File: config.mk
export PLATFORM = ihp-sg13g2
export DESIGN_NAME = cache_cmd_scheduler
export DESIGN_NICKNAME = d
export VERILOG_FILES = /design/src/rtl/cache_cmd_scheduler_pkg.sv /design/src/rtl/cache_cmd_scheduler_clr_sweeper.sv /design/src/rtl/cache_cmd_scheduler.sv
export SDC_FILE = /design/constraint.sdc
export NUM_CORES = 1
export LEC_CHECK = 0
export ABC_CLOCK_PERIOD_IN_PS = 1900
export CAP_MARGIN = 20
export CORE_MARGIN = 22
export CORE_UTILIZATION = 52
export DETAILED_ROUTE_END_ITERATION = 8
export DONT_BUFFER_PORTS = 1
export PLACE_DENSITY = 0.76
export SLEW_MARGIN = 10
export SYNTH_ARGS = -nofsm -noshare
export SYNTH_HDL_FRONTEND = slang
export SYNTH_SLANG_ARGS = --single-unit
export TNS_END_PERCENT = 30
File: constraint.sdc
create_clock -name clk -period 1.9 [get_ports clk]
set_clock_uncertainty 0.2 [all_clocks]
set_input_delay 0.285 -clock clk [delete_from_list [all_inputs] [get_ports clk]]
set_output_delay 0.285 -clock clk [all_outputs]
set_load 0.1 [all_outputs]
File: src/rtl/cache_cmd_scheduler_pkg.sv
// Shared definitions for the trace-command scheduler:
// command codes, data-cache op encodings and FSM states.
package mypkg;

    localparam int INDEX_BITS_DEF  = 14;
    localparam int OFFSET_BITS_DEF = 6;

    localparam logic [3:0] CMD_READ       = 4'd0;
    localparam logic [3:0] CMD_WRITE      = 4'd1;
    localparam logic [3:0] CMD_I_FETCH    = 4'd2;
    localparam logic [3:0] CMD_L2_INVAL   = 4'd3;
    localparam logic [3:0] CMD_L2_DATA_RQ = 4'd4;
    localparam logic [3:0] CMD_CLR        = 4'd8;
    localparam logic [3:0] CMD_PRINT      = 4'd9;

    localparam logic [2:0] OP_READ        = 3'd0;
    localparam logic [2:0] OP_WRITE       = 3'd1;
    localparam logic [2:0] OP_SNOOP_INVAL = 3'd3;
    localparam logic [2:0] OP_SNOOP_DATA  = 3'd4;

    typedef enum logic [2:0] {
        S_IDLE,
        S_D_REQ,
        S_D_WAIT,
        S_I_REQ,
        S_I_WAIT,
        S_CLEAR,
        S_PRINT
    } state_t;

    function automatic logic [2:0] d_op(input logic [3:0] code);
        logic [2:0] op;
        op = OP_READ;
        unique case (code)
            CMD_WRITE:      op = OP_WRITE;
            CMD_L2_INVAL:   op = OP_SNOOP_INVAL;
            CMD_L2_DATA_RQ: op = OP_SNOOP_DATA;
            default:        op = OP_READ;
        endcase
        return op;
    endfunction

endpackage

File: src/rtl/cache_cmd_scheduler_clr_sweeper.sv
// Walks every set index once after a start pulse, driving the
// clear strobe; done marks the final index.
module cache_clr_sweeper
    import mypkg::*;
#(
    parameter int INDEX_BITS = INDEX_BITS_DEF
) (
    input  logic                  clk,
    input  logic                  rst_n,
    input  logic                  start,
    output logic                  clr_en,
    output logic [INDEX_BITS-1:0] clr_index,
    output logic                  done
);

    localparam logic [INDEX_BITS-1:0] LAST = '1;

    logic                  active_q;
    logic [INDEX_BITS-1:0] idx_q;

    always_ff @(posedge clk) begin
        if (!rst_n) begin
            active_q <= 1'b0;
            idx_q    <= '0;
        end else if (active_q) begin
            if (idx_q == LAST) begin
                active_q <= 1'b0;
                idx_q    <= '0;
            end else begin
                idx_q <= idx_q + 1'b1;
            end
        end else if (start) begin
            active_q <= 1'b1;
            idx_q    <= '0;
        end
    end

    assign clr_en    = active_q;
    assign clr_index = idx_q;
    assign done      = active_q && (idx_q == LAST);

endmodule

File: src/rtl/cache_cmd_scheduler.sv
// Trace-command sequencer: one command at a time to the data or
// instruction cache, plus local clear/print handling and a watchdog.
module cache_cmd_scheduler
    import mypkg::*;
#(
    parameter int ADDR_W      = 32,
    parameter int INDEX_BITS  = INDEX_BITS_DEF,
    parameter int OFFSET_BITS = OFFSET_BITS_DEF,
    parameter int TIMEOUT     = 255
) (
    input  logic                  clk,
    input  logic                  rst_n,
    input  logic                  cmd_valid,
    output logic                  cmd_ready,
    input  logic [3:0]            cmd_code,
    input  logic [ADDR_W-1:0]     cmd_addr,
    output logic                  d_req_valid,
    input  logic                  d_req_ready,
    output logic [2:0]            d_req_op,
    output logic [ADDR_W-1:0]     d_req_addr,
    input  logic                  d_done,
    output logic                  i_req_valid,
    input  logic                  i_req_ready,
    output logic [ADDR_W-1:0]     i_req_addr,
    input  logic                  i_done,
    output logic                  clr_en,
    output logic [INDEX_BITS-1:0] clr_index,
    output logic                  clr_stats,
    output logic                  print_req,
    input  logic                  print_done,
    output logic                  err_illegal,
    output logic                  err_timeout,
    output logic                  busy,
    output logic [31:0]           cmd_count
);

    localparam int             WD_W    = $clog2(TIMEOUT + 1);
    localparam logic [WD_W-1:0] WD_LAST = WD_W'(TIMEOUT - 1);

    if (INDEX_BITS + OFFSET_BITS > ADDR_W) begin : g_bad_geometry
        $error("index and offset fields exceed the address width");
    end

    state_t            state_q, state_d;
    logic [ADDR_W-1:0] addr_q;
    logic [2:0]        op_q;
    logic [WD_W-1:0]   wd_q;
    logic [31:0]       count_q;
    logic              illegal_q, timeout_q, print_q;
    logic              is_d, is_i, is_clr, is_prt, legal;
    logic              accept, timed, expired, tmo, sweep_done;

    always_comb begin
        is_d   = 1'b0;
        is_i   = 1'b0;
        is_clr = 1'b0;
        is_prt = 1'b0;
        unique case (1'b1)
            (cmd_code == CMD_READ),
            (cmd_code == CMD_WRITE),
            (cmd_code == CMD_L2_INVAL),
            (cmd_code == CMD_L2_DATA_RQ): is_d   = 1'b1;
            (cmd_code == CMD_I_FETCH):    is_i   = 1'b1;
            (cmd_code == CMD_CLR):        is_clr = 1'b1;
            (cmd_code == CMD_PRINT):      is_prt = 1'b1;
            default: ;
        endcase
    end

    assign legal   = is_d | is_i | is_clr | is_prt;
    assign accept  = (state_q == S_IDLE) && cmd_valid;
    assign timed   = (state_q == S_D_REQ) || (state_q == S_D_WAIT) ||
                     (state_q == S_I_REQ) || (state_q == S_I_WAIT) ||
                     (state_q == S_PRINT);
    assign expired = timed && (wd_q == WD_LAST);

    // Progress always beats the watchdog in the same cycle.
    always_comb begin
        state_d = state_q;
        tmo     = 1'b0;
        unique case (state_q)
            S_IDLE: begin
                if (accept) begin
                    if (is_d)        state_d = S_D_REQ;
                    else if (is_i)   state_d = S_I_REQ;
                    else if (is_clr) state_d = S_CLEAR;
                    else if (is_prt) state_d = S_PRINT;
                end
            end
            S_D_REQ: begin
                if (d_req_ready) state_d = S_D_WAIT;
                else if (expired) begin
                    state_d = S_IDLE;
                    tmo     = 1'b1;
                end
            end
            S_D_WAIT: begin
                if (d_done) state_d = S_IDLE;
                else if (expired) begin
                    state_d = S_IDLE;
                    tmo     = 1'b1;
                end
            end
            S_I_REQ: begin
                if (i_req_ready) state_d = S_I_WAIT;
                else if (expired) begin
                    state_d = S_IDLE;
                    tmo     = 1'b1;
                end
            end
            S_I_WAIT: begin
                if (i_done) state_d = S_IDLE;
                else if (expired) begin
                    state_d = S_IDLE;
                    tmo     = 1'b1;
                end
            end
            S_CLEAR: begin
                if (sweep_done) state_d = S_IDLE;
            end
            S_PRINT: begin
                if (print_done) state_d = S_IDLE;
                else if (expired) begin
                    state_d = S_IDLE;
                    tmo     = 1'b1;
                end
            end
            default: state_d = S_IDLE;
        endcase
    end

    always_ff @(posedge clk) begin
        if (!rst_n) begin
            state_q <= S_IDLE;
        end else begin
            state_q <= state_d;
        end
    end

    always_ff @(posedge clk) begin
        if (!rst_n) begin
            wd_q      <= '0;
            addr_q    <= '0;
            op_q      <= OP_READ;
            count_q   <= '0;
            illegal_q <= 1'b0;
            timeout_q <= 1'b0;
            print_q   <= 1'b0;
        end else begin
            if ((state_d != state_q) || !timed) wd_q <= '0;
            else                                wd_q <= wd_q + 1'b1;
            illegal_q <= accept && !legal;
            timeout_q <= tmo;
            print_q   <= accept && is_prt;
            if (accept && legal) begin
                addr_q  <= cmd_addr;
                op_q    <= d_op(cmd_code);
                count_q <= count_q + 1'b1;
            end
        end
    end

    cache_clr_sweeper #(
        .INDEX_BITS(INDEX_BITS)
    ) u_sweeper (
        .clk      (clk),
        .rst_n    (rst_n),
        .start    (accept && is_clr),
        .clr_en   (clr_en),
        .clr_index(clr_index),
        .done     (sweep_done)
    );

    assign cmd_ready   = (state_q == S_IDLE);
    assign busy        = (state_q != S_IDLE);
    assign d_req_valid = (state_q == S_D_REQ);
    assign d_req_op    = op_q;
    assign d_req_addr  = addr_q;
    assign i_req_valid = (state_q == S_I_REQ);
    assign i_req_addr  = addr_q;
    assign clr_stats   = sweep_done;
    assign print_req   = print_q;
    assign err_illegal = illegal_q;
    assign err_timeout = timeout_q;
    assign cmd_count   = count_q;

endmodule
==> metrics, run 1 <==
outcome=finished with violations; failing checks=hold timing, fanout limit; P per Cell Area=394 nW/um2; DP Wirelength=roughly 16000 um; diode count=0; Tightest Pin Transition=524 ps; clock share of power=between 20% and 30%; worst reg2reg path startpoint=state_q[2]; Clock Pin Slew Worst Setup and Hold Paths=40 ps; Mapped Cells=599; mapped cell area=9340 um2; worst path arrival time=approximately 1300 ps; routed len/inst=25.8 um; I/O pins=166; max incr delay on CP=220 ps; CP Class=flop to output port; Area contributors post-synth=dfrbpq_1 50%, a21oi_1 7.4%, o21ai_1 6.6%; ys flop type=dfrbpq_1; leakage=448 nW; count of state elements after synthesis=96; num rows=35; largest net degree at the start of global routing=17; Post-Place Setup Slack=99.3 ps; die width=178 um; vias in the first global route=between 4000 and 5000; CP Capture Point=clr_stats; CTS Sinks=96; Die H=178 um; Net Sw Frac=21.9%; First DRT Iteration DRCs=215; final weighted congestion in routability-driven placement=0.578; Psw=1.00 mW; share of layout cells above drive strength 1=9.01%; First-pass DRT Iterations=4; post-synth top area share=50.4%; Reg power frac=61.6%; Peak VDD IR=11300 uV; Final ANT Viol Nets=0; Synth warnings=1; total gr overflow=0; root buffer cell=buf_4; post-route setup slack=around 120 ps; Post-Syn Area per Cell=15.6 um2; tap cells=0; CTS buffer count=17; combinational fraction of design power=a little over an eighth; Hold Crit Class=primary input to flop; Total Wirelength=20900 um; Tmin final=1780 ps; clock buffer depth=2; area leader, netlist=dfrbpq_1; max_cap viols=0; residual DRC count=0; Yosys cell types=36; f_max=562 MHz; Hold Vio Cnt, Final=2; via count=4756; Final period util=93.7%; Final #Nets=856; Worst Setup SP=u_sweeper.clr_index[1]; Top delay family on crit path=simple AND/OR/NAND/NOR gates; I/O Buffers=0; crit path launch type=flop; synth-to-layout area growth=24.3%; CTS tree=built; Total Routing Usage GR=8.99%; Crit path depth=4; crit path max fanout=7; FF-to-FF setup slack=230 ps; WP buf/inv=1; hold path depth=2; worst reg2reg endpoint=d_req_addr[24]; Fin Hold WS=-3.77 ps; initial antenna violation count=0; die footprint=between 30000 and 40000 um2; Crit-path slowest cell=nor4_2; Worst Setup End Kind=output port; starting density of the core=about 53%; Required @ worst endpoint=1410 ps; FF-to-FF path depth=9; global-route wire length before repair=32100 um; worst path cell trace=nand2_1, nor4_2, nand3_1, inv_4; Cell Count Post-Placement=747; sequential element share of the synthesized area=50.4%; max-fanout violation count=1; Layout Cells excl Fill=810; core area=17700 um2; Clk Latency, worst-skew pair=340 ps; slew margin rel.=between 70 and 80%; final setup fails=0; vias per std cell=5.87; internal power=roughly 3.6 mW; Slew Viols, Final=0; CTS H-tree depth=4
==> stage by stage <==
stage	power [mW]	hold slack [ps]	area (um2)	utilization, %	TNS [ps]
after floorplan	3.33	101	10100	-	-3.17
after global placement	3.40	95.9	10500	59.1	0
after detailed placement	3.40	99.2	10500	59.1	0
after CTS	4.59	6.90	11500	65.1	0
after global routing	4.71	4.85	11600	65.5	-1.33
final	4.57	-3.77	11600	65.5	0
==> per-layer routing <==
metal / up-vias / wire length [um] / part of all wire [%] / track usage (%)
Metal1: 2440 / - / - / -
Metal3: 179 / 9050 / 43 / 13.8
Metal4: 0 / 814 / 3.9 / 0.160
Metal2: 2137 / 11000 / 53 / 23.2
Metal5: - / 0 / 0 / 0
==> cell type report <==
| type | instances | area [um2] |
|---|---|---|
| inverters | 26 | 161 |
| fillers | 866 | 6110 |
| multi-input cells | 397 | 3830 |
| tie cells | 96 | 697 |
| flip-flops and latches | 96 | 4700 |
| clock buffers | 17 | 392 |
| repair buffers | 178 | 1820 |
==> worst min path at each step <==
| stage | startpoint | endpoint | slack (ps) |
|---|---|---|---|
| 2_1_floorplan | wd_q[7] | wd_q[7] | 100 |
| 3_3_place_gp | d_req_addr[7] | d_req_addr[7] | 100 |
| 3_5_place_dp | d_req_addr[7] | d_req_addr[7] | 100 |
| 4_1_cts | d_done | err_timeout | 7 |
| 5_1_grt | cmd_code[0] | err_illegal | 5 |
| 6_report | rst_n | u_sweeper.clr_index[13] | -4 |
==> sequential cells by signal, summed over array words and instances (netlist names), 3 cells and up <==
register and cells:
cmd_count 32, d_req_addr 32, u_sweeper.clr_index 14, wd_q 8, d_req_op 3, state_q 3
==> timing repair <==
item	4_1_cts	5_1_grt
setup buffers	1	4
hold buffers	41	0
hold endpoints to repair	45	0
setup endpoints to repair	1	15
resized for setup	1	2
pin swaps	1	5
==> cells in the final DEF, fill, tap and decap left out, types with 5 or more instances in the layout <==
master / instances
a21oi_1: 76
and2_1: 13
buf_1: 92
buf_2: 39
buf_8: 21
dfrbpq_1: 96
dlygate4sd3_1: 41
inv_1: 23
nand2_1: 58
nand2b_1: 6
nand3_1: 19
nand3b_1: 9
nand4_1: 19
nor2_1: 31
nor3_1: 21
nor4_1: 14
o21ai_1: 68
or2_1: 5
or3_1: 8
tiehi: 96
xnor2_1: 16
xor2_1: 6
==> synthesized netlist by cell type, types with 3 or more instances <==
| cell | n |
|---|---|
| nand2b_1 | 6 |
| nand3b_1 | 9 |
| nand3_1 | 19 |
| o21ai_1 | 68 |
| buf_1 | 64 |
| and3_1 | 4 |
| nor2_1 | 32 |
| xnor2_1 | 16 |
| buf_2 | 7 |
| nor4_1 | 15 |
| nor3_1 | 21 |
| and2_1 | 13 |
| a221oi_1 | 4 |
| dfrbpq_1 | 96 |
| inv_1 | 24 |
| and4_1 | 4 |
| a21oi_1 | 76 |
| nor2b_1 | 3 |
| nand2_1 | 58 |
| xor2_1 | 6 |
| or2_1 | 5 |
| buf_4 | 6 |
| or3_1 | 8 |
| nor4_2 | 3 |
| nand4_1 | 19 |
==> worst reg2reg max path, delay by kind of cell (launching register included) <==
family / cells / stage delay [ps]
AND/OR/NAND/NOR: 3 / 270
flip-flops: 1 / 250
AO/OA/AOI/OAI: 2 / 270
buffers and inverters: 4 / 540
==> cell families after synthesis <==
| family | Yosys count | synth area share, % |
|---|---|---|
| other | 1 | 0.0777 |
| AOI/OAI and AO/OA | 150 | 14.9 |
| xor gates and xnor gates | 22 | 3.42 |
| muxes | 2 | 0.389 |
| DFF | 96 | 50.4 |
| buffers and inverters | 105 | 8.68 |
| and+or+nand+nor | 223 | 22.2 |
==> power by group through the flow <==
stage	clock [mW]	combinational, mW	sequential [mW]
floorplan	0	0.337	2.99
global placement	0	0.547	2.85
detailed placement	0	0.554	2.85
CTS	1.16	0.610	2.82
global route	1.23	0.660	2.82
finish	1.13	0.625	2.82
Power figures use the tool's default switching activity.
==> run 2, diff against run 1 <==
--- a/config.mk
+++ b/config.mk
@@ -8,10 +8,11 @@
 export ABC_CLOCK_PERIOD_IN_PS = 1900
 export CAP_MARGIN = 20
 export CORE_MARGIN = 22
-export CORE_UTILIZATION = 52
+export CORE_UTILIZATION = 27
+export CTS_BUF_LIST = sg13g2_buf_4 sg13g2_buf_8
 export DETAILED_ROUTE_END_ITERATION = 8
 export DONT_BUFFER_PORTS = 1
-export PLACE_DENSITY = 0.76
+export PLACE_DENSITY = 0.47
 export SLEW_MARGIN = 10
 export SYNTH_ARGS = -nofsm -noshare
 export SYNTH_HDL_FRONTEND = slang
==> metrics, run 2 (synthesis results as in run 1) <==
outcome=finished with violations; failing checks=fanout limit; worst reg2reg path startpoint=u_sweeper.clr_index[5]; crit path max fanout=2 (-5); CTS Sinks=96 (unchanged); max-fanout violation count=1 (unchanged); CTS tree=built; worst path cell trace=nand4_1, nor4_2, nand3_1, inv_4; routed len/inst=27.4 um (+6.0%); Hold Vio Cnt, Final=0 (-2); commonest non-fill, non-tap cell in the layout=buf_1; vias per std cell=5.65 (-3.9%); die width=230 um (+29%); DP Wirelength=17500 um (+13%); Tightest Pin Transition=522 ps (-2.06 ps); most frequent cells in the layout=100 x buf_1, 96 x dfrbpq_1, 96 x tiehi; Setup TNS=0 ps (unchanged); crit path launch type=flop; Worst Setup SP=u_sweeper.clr_index[5]; share of layout cells above drive strength 1=7.84% (-1.2 points); Clk Latency, worst-skew pair=240 ps (-100 ps); initial antenna violation count=0 (unchanged); Hold Crit Class=primary input to flop; Top delay family on crit path=simple AND/OR/NAND/NOR gates; f_max=574 MHz (+2.3%); max_cap viols=0 (unchanged); root buffer cell=buf_8; num rows=49 (+40%); via count=4539 (-4.6%); Crit-path slowest cell=nor4_2; synth-to-layout area growth=22.7%; Peak VDD IR=5020 uV (-56%); WP buf/inv=1 (unchanged); I/O Buffers=0 (unchanged); RSZ-0062 raised after global routing=no; slew margin rel.=79.2% (+0.082 points); clock buffer depth=2 (unchanged); global-route wire length before repair=33900 um (+5.5%); CTS buffer count=17 (unchanged); starting density of the core=27.1% (-26 points); die footprint=52900 um2 (+67%); Total Wirelength=22000 um (+5.3%); vias in the first global route=4769 (+1.2%); P per Cell Area=402 nW/um2 (+2.1%); leakage=1470 nW (+230%); CP Class=flop to output port; Total Routing Usage GR=5.75% (-3.2 points); tap cells=0 (unchanged); First-pass DRT Iterations=4 (unchanged); core area=34400 um2 (+94%); residual DRC count=0 (unchanged); worst path arrival time=1260 ps (-40 ps); Power Total=4.61 mW (+0.80%); largest net degree at the start of global routing=17 (unchanged); diode count=0 (unchanged); Slew Viols, Final=0 (unchanged); First DRT Iteration DRCs=182 (-15%); Final ANT Viol Nets=0 (unchanged); I/O pins=166 (unchanged); Clock Pin Slew Worst Setup and Hold Paths=30 ps (about the same); final setup fails=0 (unchanged); total gr overflow=0 (unchanged); Worst Setup End Kind=output port; final weighted congestion in routability-driven placement=0.554 (-4.1%); Final #Nets=850 (-0.70%); Tmin final=1740 ps (-40.2 ps); Die H=230 um (+29%); max incr delay on CP=230 ps (about the same); hold_sp=d_req_ready; Required @ worst endpoint=1410 ps (about the same); CTS H-tree depth=4 (unchanged); Final period util=91.6% (-2.1 points)
## run 2: through the flow
step / setup slack [ps] / utilization (%) / std cells / hold WS [ps] / area [um2]
floorplan: -3.17 / - / 694 / 101 / 10100
global placement: 205 / 30.4 / 750 / 97.1 / 10400
detailed placement: 145 / 30.4 / 750 / 107 / 10400
CTS: 63.1 / 33.3 / 804 / 4.39 / 11400
global route: 39.4 / 33.3 / 804 / 3.97 / 11500
finish: 159 / 33.3 / 804 / 17.4 / 11500
## run 2: final cells by class
| type | instances | area [um2] |
|---|---|---|
| fillers | 2305 | 22900 |
| flip-flops and latches | 96 | 4700 |
| multi-input cells | 397 | 3830 |
| repair buffers | 172 | 1670 |
| tie cells | 96 | 697 |
| clock buffers | 17 | 401 |
| inverters | 26 | 161 |
## run 2: worst paths after layout
| check | slack [ps] | cells past startpoint | end |
|---|---|---|---|
| worst max register to register | 170 | 6 | wd_q[2] |
| worst min register to register | 110 | 2 | d_req_addr[6] |
| worst max-delay path | 160 | 4 | clr_stats |
| worst min-delay path | 20 | 2 | state_q[1] |
## run 2: report_power, final
part | switching (mW) | internal, mW
clock network | 0.530 | 0.652
logic | 0.478 | 0.127
registers | 0.0246 | 2.80
## run 2: per-layer routing
layer / global-route usage [%] / vias up / routed length (um)
Metal5: 0 / - / 0
Metal4: 0.178 / 0 / 334
Metal3: 9.22 / 67 / 9860
Metal2: 14.2 / 2044 / 11800
Metal1: - / 2428 / -
## run 2: timing repair
item | in CTS | in global routing
setup buffers | 1 | 0
pin swaps | 1 | 0
resized for setup | 1 | 1
hold buffers | 36 | 0
endpoints found under the hold margin | 37 | 0
endpoints found under the setup margin | 1 | 9
==> run 3, diff against run 2 <==
--- a/config.mk
+++ b/config.mk
@@ -9,10 +9,11 @@
 export CAP_MARGIN = 20
 export CORE_MARGIN = 22
 export CORE_UTILIZATION = 27
-export CTS_BUF_LIST = sg13g2_buf_4 sg13g2_buf_8
+export CTS_BUF_LIST = sg13g2_buf_4 sg13g2_buf_8 sg13g2_buf_16
 export DETAILED_ROUTE_END_ITERATION = 8
 export DONT_BUFFER_PORTS = 1
-export PLACE_DENSITY = 0.47
+export HOLD_SLACK_MARGIN = 0.12
+export PLACE_DENSITY_LB_ADDON = 0.15
 export SLEW_MARGIN = 10
 export SYNTH_ARGS = -nofsm -noshare
 export SYNTH_HDL_FRONTEND = slang
==> metrics, run 3 (synthesis results as in run 1) <==
outcome=finished with violations; failing checks=fanout limit; Final period util=92.6% (+0.95 points); Layout Utilization=35.2% (+1.9 points); DR WL Metal3=10100 um (+2.4%); starting density of the core=27.1% (unchanged); worst path arrival time=1720 ps (+460 ps); total gr overflow=0 (unchanged); Total Routing Usage GR=5.67% (-0.085 points); final weighted congestion in routability-driven placement=0.550 (-0.79%); WP buf/inv=3 (+2); I/O Buffers=0 (unchanged); FF-to-FF path depth=6 (unchanged); Tightest Pin Transition=541 ps (+19.5 ps); CP Class=primary input to flop; Clk Latency, worst-skew pair=310 ps (+70 ps); Peak VDD IR=5850 uV (+16%); largest net degree at the start of global routing=17 (unchanged); RSZ-0062 raised after global routing=no; Hold Crit Class=flop to flop; core area=34400 um2 (unchanged); initial antenna violation count=0 (unchanged); routed len/inst=26.9 um (-1.7%); Clock Pin Slew Worst Setup and Hold Paths=30 ps (about the same); share of layout cells above drive strength 1=8.99% (+1.2 points); Crit path depth=8 (+4); Slew Viols, Final=0 (unchanged); vias in the first global route=4671 (-2.1%); First DRT Iteration DRCs=181 (-0.55%); most frequent cells in the layout=96 x dfrbpq_1, 96 x tiehi, 95 x buf_1; crit path launch type=primary input; vias per std cell=5.59 (-0.97%); CTS H-tree depth=4 (unchanged); die footprint=52900 um2 (unchanged); Layout Cells excl Fill=823 (+2.4%); CTS buffer count=17 (unchanged); Final #Nets=869 (+2.2%); diode count=0 (unchanged); final setup fails=0 (unchanged); slew margin rel.=78.4% (-0.78 points); Fill cells=2236 (-3.0%); CTS tree=built; Metal2 Routed Length=11700 um (-0.70%); Tmin final=1760 ps (+18.1 ps); P per Cell Area=441 nW/um2 (+9.7%); busiest grt layer=Metal2; tap cells=0 (unchanged); leakage=1450 nW (-1.2%); Top delay family on crit path=buffers and inverters; Metal2 Resource Use GR=13.7% (-0.52 points); Cell Count Post-Placement=749 (-0.13%); num rows=49 (unchanged); max_cap viols=0 (unchanged); max incr delay on CP=430 ps (+200 ps); crit path max fanout=5 (+3); worst reg2reg endpoint=state_q[2]; Metal3 usage=9.38% (+0.16 points); I/O pins=166 (unchanged); synth-to-layout area growth=29.6%; Metal4 usage=0.0930% (-0.085 points); CTS Sinks=96 (unchanged); FF-to-FF setup slack=150 ps (-20 ps); post-route cell area=12100 um2 (+5.6%); Die H=230 um (unchanged); Total Wirelength=22100 um (+0.67%); Crit-path slowest cell=dlygate4sd3_1; Required @ worst endpoint=1870 ps (+460 ps); Metal4 routed WL=318 um (-4.8%); worst reg2reg path startpoint=wd_q[3]; via count=4601 (+1.4%); residual DRC count=0 (unchanged); DP Wirelength=17400 um (-0.66%); First-pass DRT Iterations=4 (unchanged); f_max=569 MHz (-1.0%); global-route wire length before repair=33100 um (-2.2%); Worst Setup SP=cmd_code[2]; Cell Area, Placed=10400 um2 (-0.28%); Final ANT Viol Nets=0 (unchanged); clock buffer depth=2 (unchanged); Worst Setup End Kind=flop; die width=230 um (unchanged); root buffer cell=buf_8; CP Capture Point=d_req_op[1]; Hold Vio Cnt, Final=0 (unchanged); max-fanout violation count=1 (unchanged); worst path cell trace=dlygate4sd3_1, a21oi_1, nor2_2, nor2_1, buf_2, nand3_1, dlygate4sd3_1, a21oi_1
==> run 3: how the worst min path moves through the flow <==
stage	startpoint	end	slack [ps]	depth (start not counted)
after global routing	wd_q[7]	wd_q[7]	140	2
final	d_req_addr[3]	d_req_addr[3]	120	2
after detailed placement	d_req_addr[7]	d_req_addr[7]	100	2
after floorplan	wd_q[7]	wd_q[7]	100	2
after global placement	d_req_addr[6]	d_req_addr[6]	100	2
after CTS	print_done	state_q[1]	120	4
==> run 3: power by group <==
group | internal (mW) | switching, mW
clock network | 1.26 | 0.629
registers | 2.80 | 0.0230
logic | 0.142 | 0.485
total | 4.20 | 1.14
==> run 3: layer usage <==
metal | part of all wire, % | vias up
Metal5 | 0.027 | -
Metal4 | 1.4 | 2
Metal3 | 46 | 77
Metal2 | 53 | 2055
Metal1 | - | 2467
==> run 3: worst register-to-register path, stage by stage (launching register included) <==
cell	delay, ps
dfrbpq_1	220
nand4_1	220
nor4_2	320
nor2_1	110
a221oi_1	100
dlygate4sd3_1	400
a21oi_1	50
==> run 3: layout make-up <==
type                       count  area [um2]  area share, %
clock buffer                  17         749           6.19
inverter                      26         163           1.35
multi-input combinational    397        3840           31.7
sequential                    96        4700           38.9
tie                           96         697           5.76
timing repair buffer         191        1950           16.1
==> run 3: timing repair <==
action                                  4_1_cts  5_1_grt
hold buffers                                 52        1
hold endpoints to repair                     49        1
gates resized for setup                       1        7
pin swaps                                     1        1
setup buffers                                 2        2
endpoints found under the setup margin        1       24
==> run 3: stage by stage <==
stage / TNS [ps] / hold slack [ps] / power [mW] / setup WS (ps)
floorplan: -3.17 / 101 / 3.33 / -3.17
global placement: 0 / 99.2 / 3.40 / 135
detailed placement: 0 / 105 / 3.41 / 83.2
CTS: 0 / 120 / 5.40 / 0.561
global route: 0 / 140 / 5.52 / 13.6
finish: 0 / 118 / 5.34 / 141
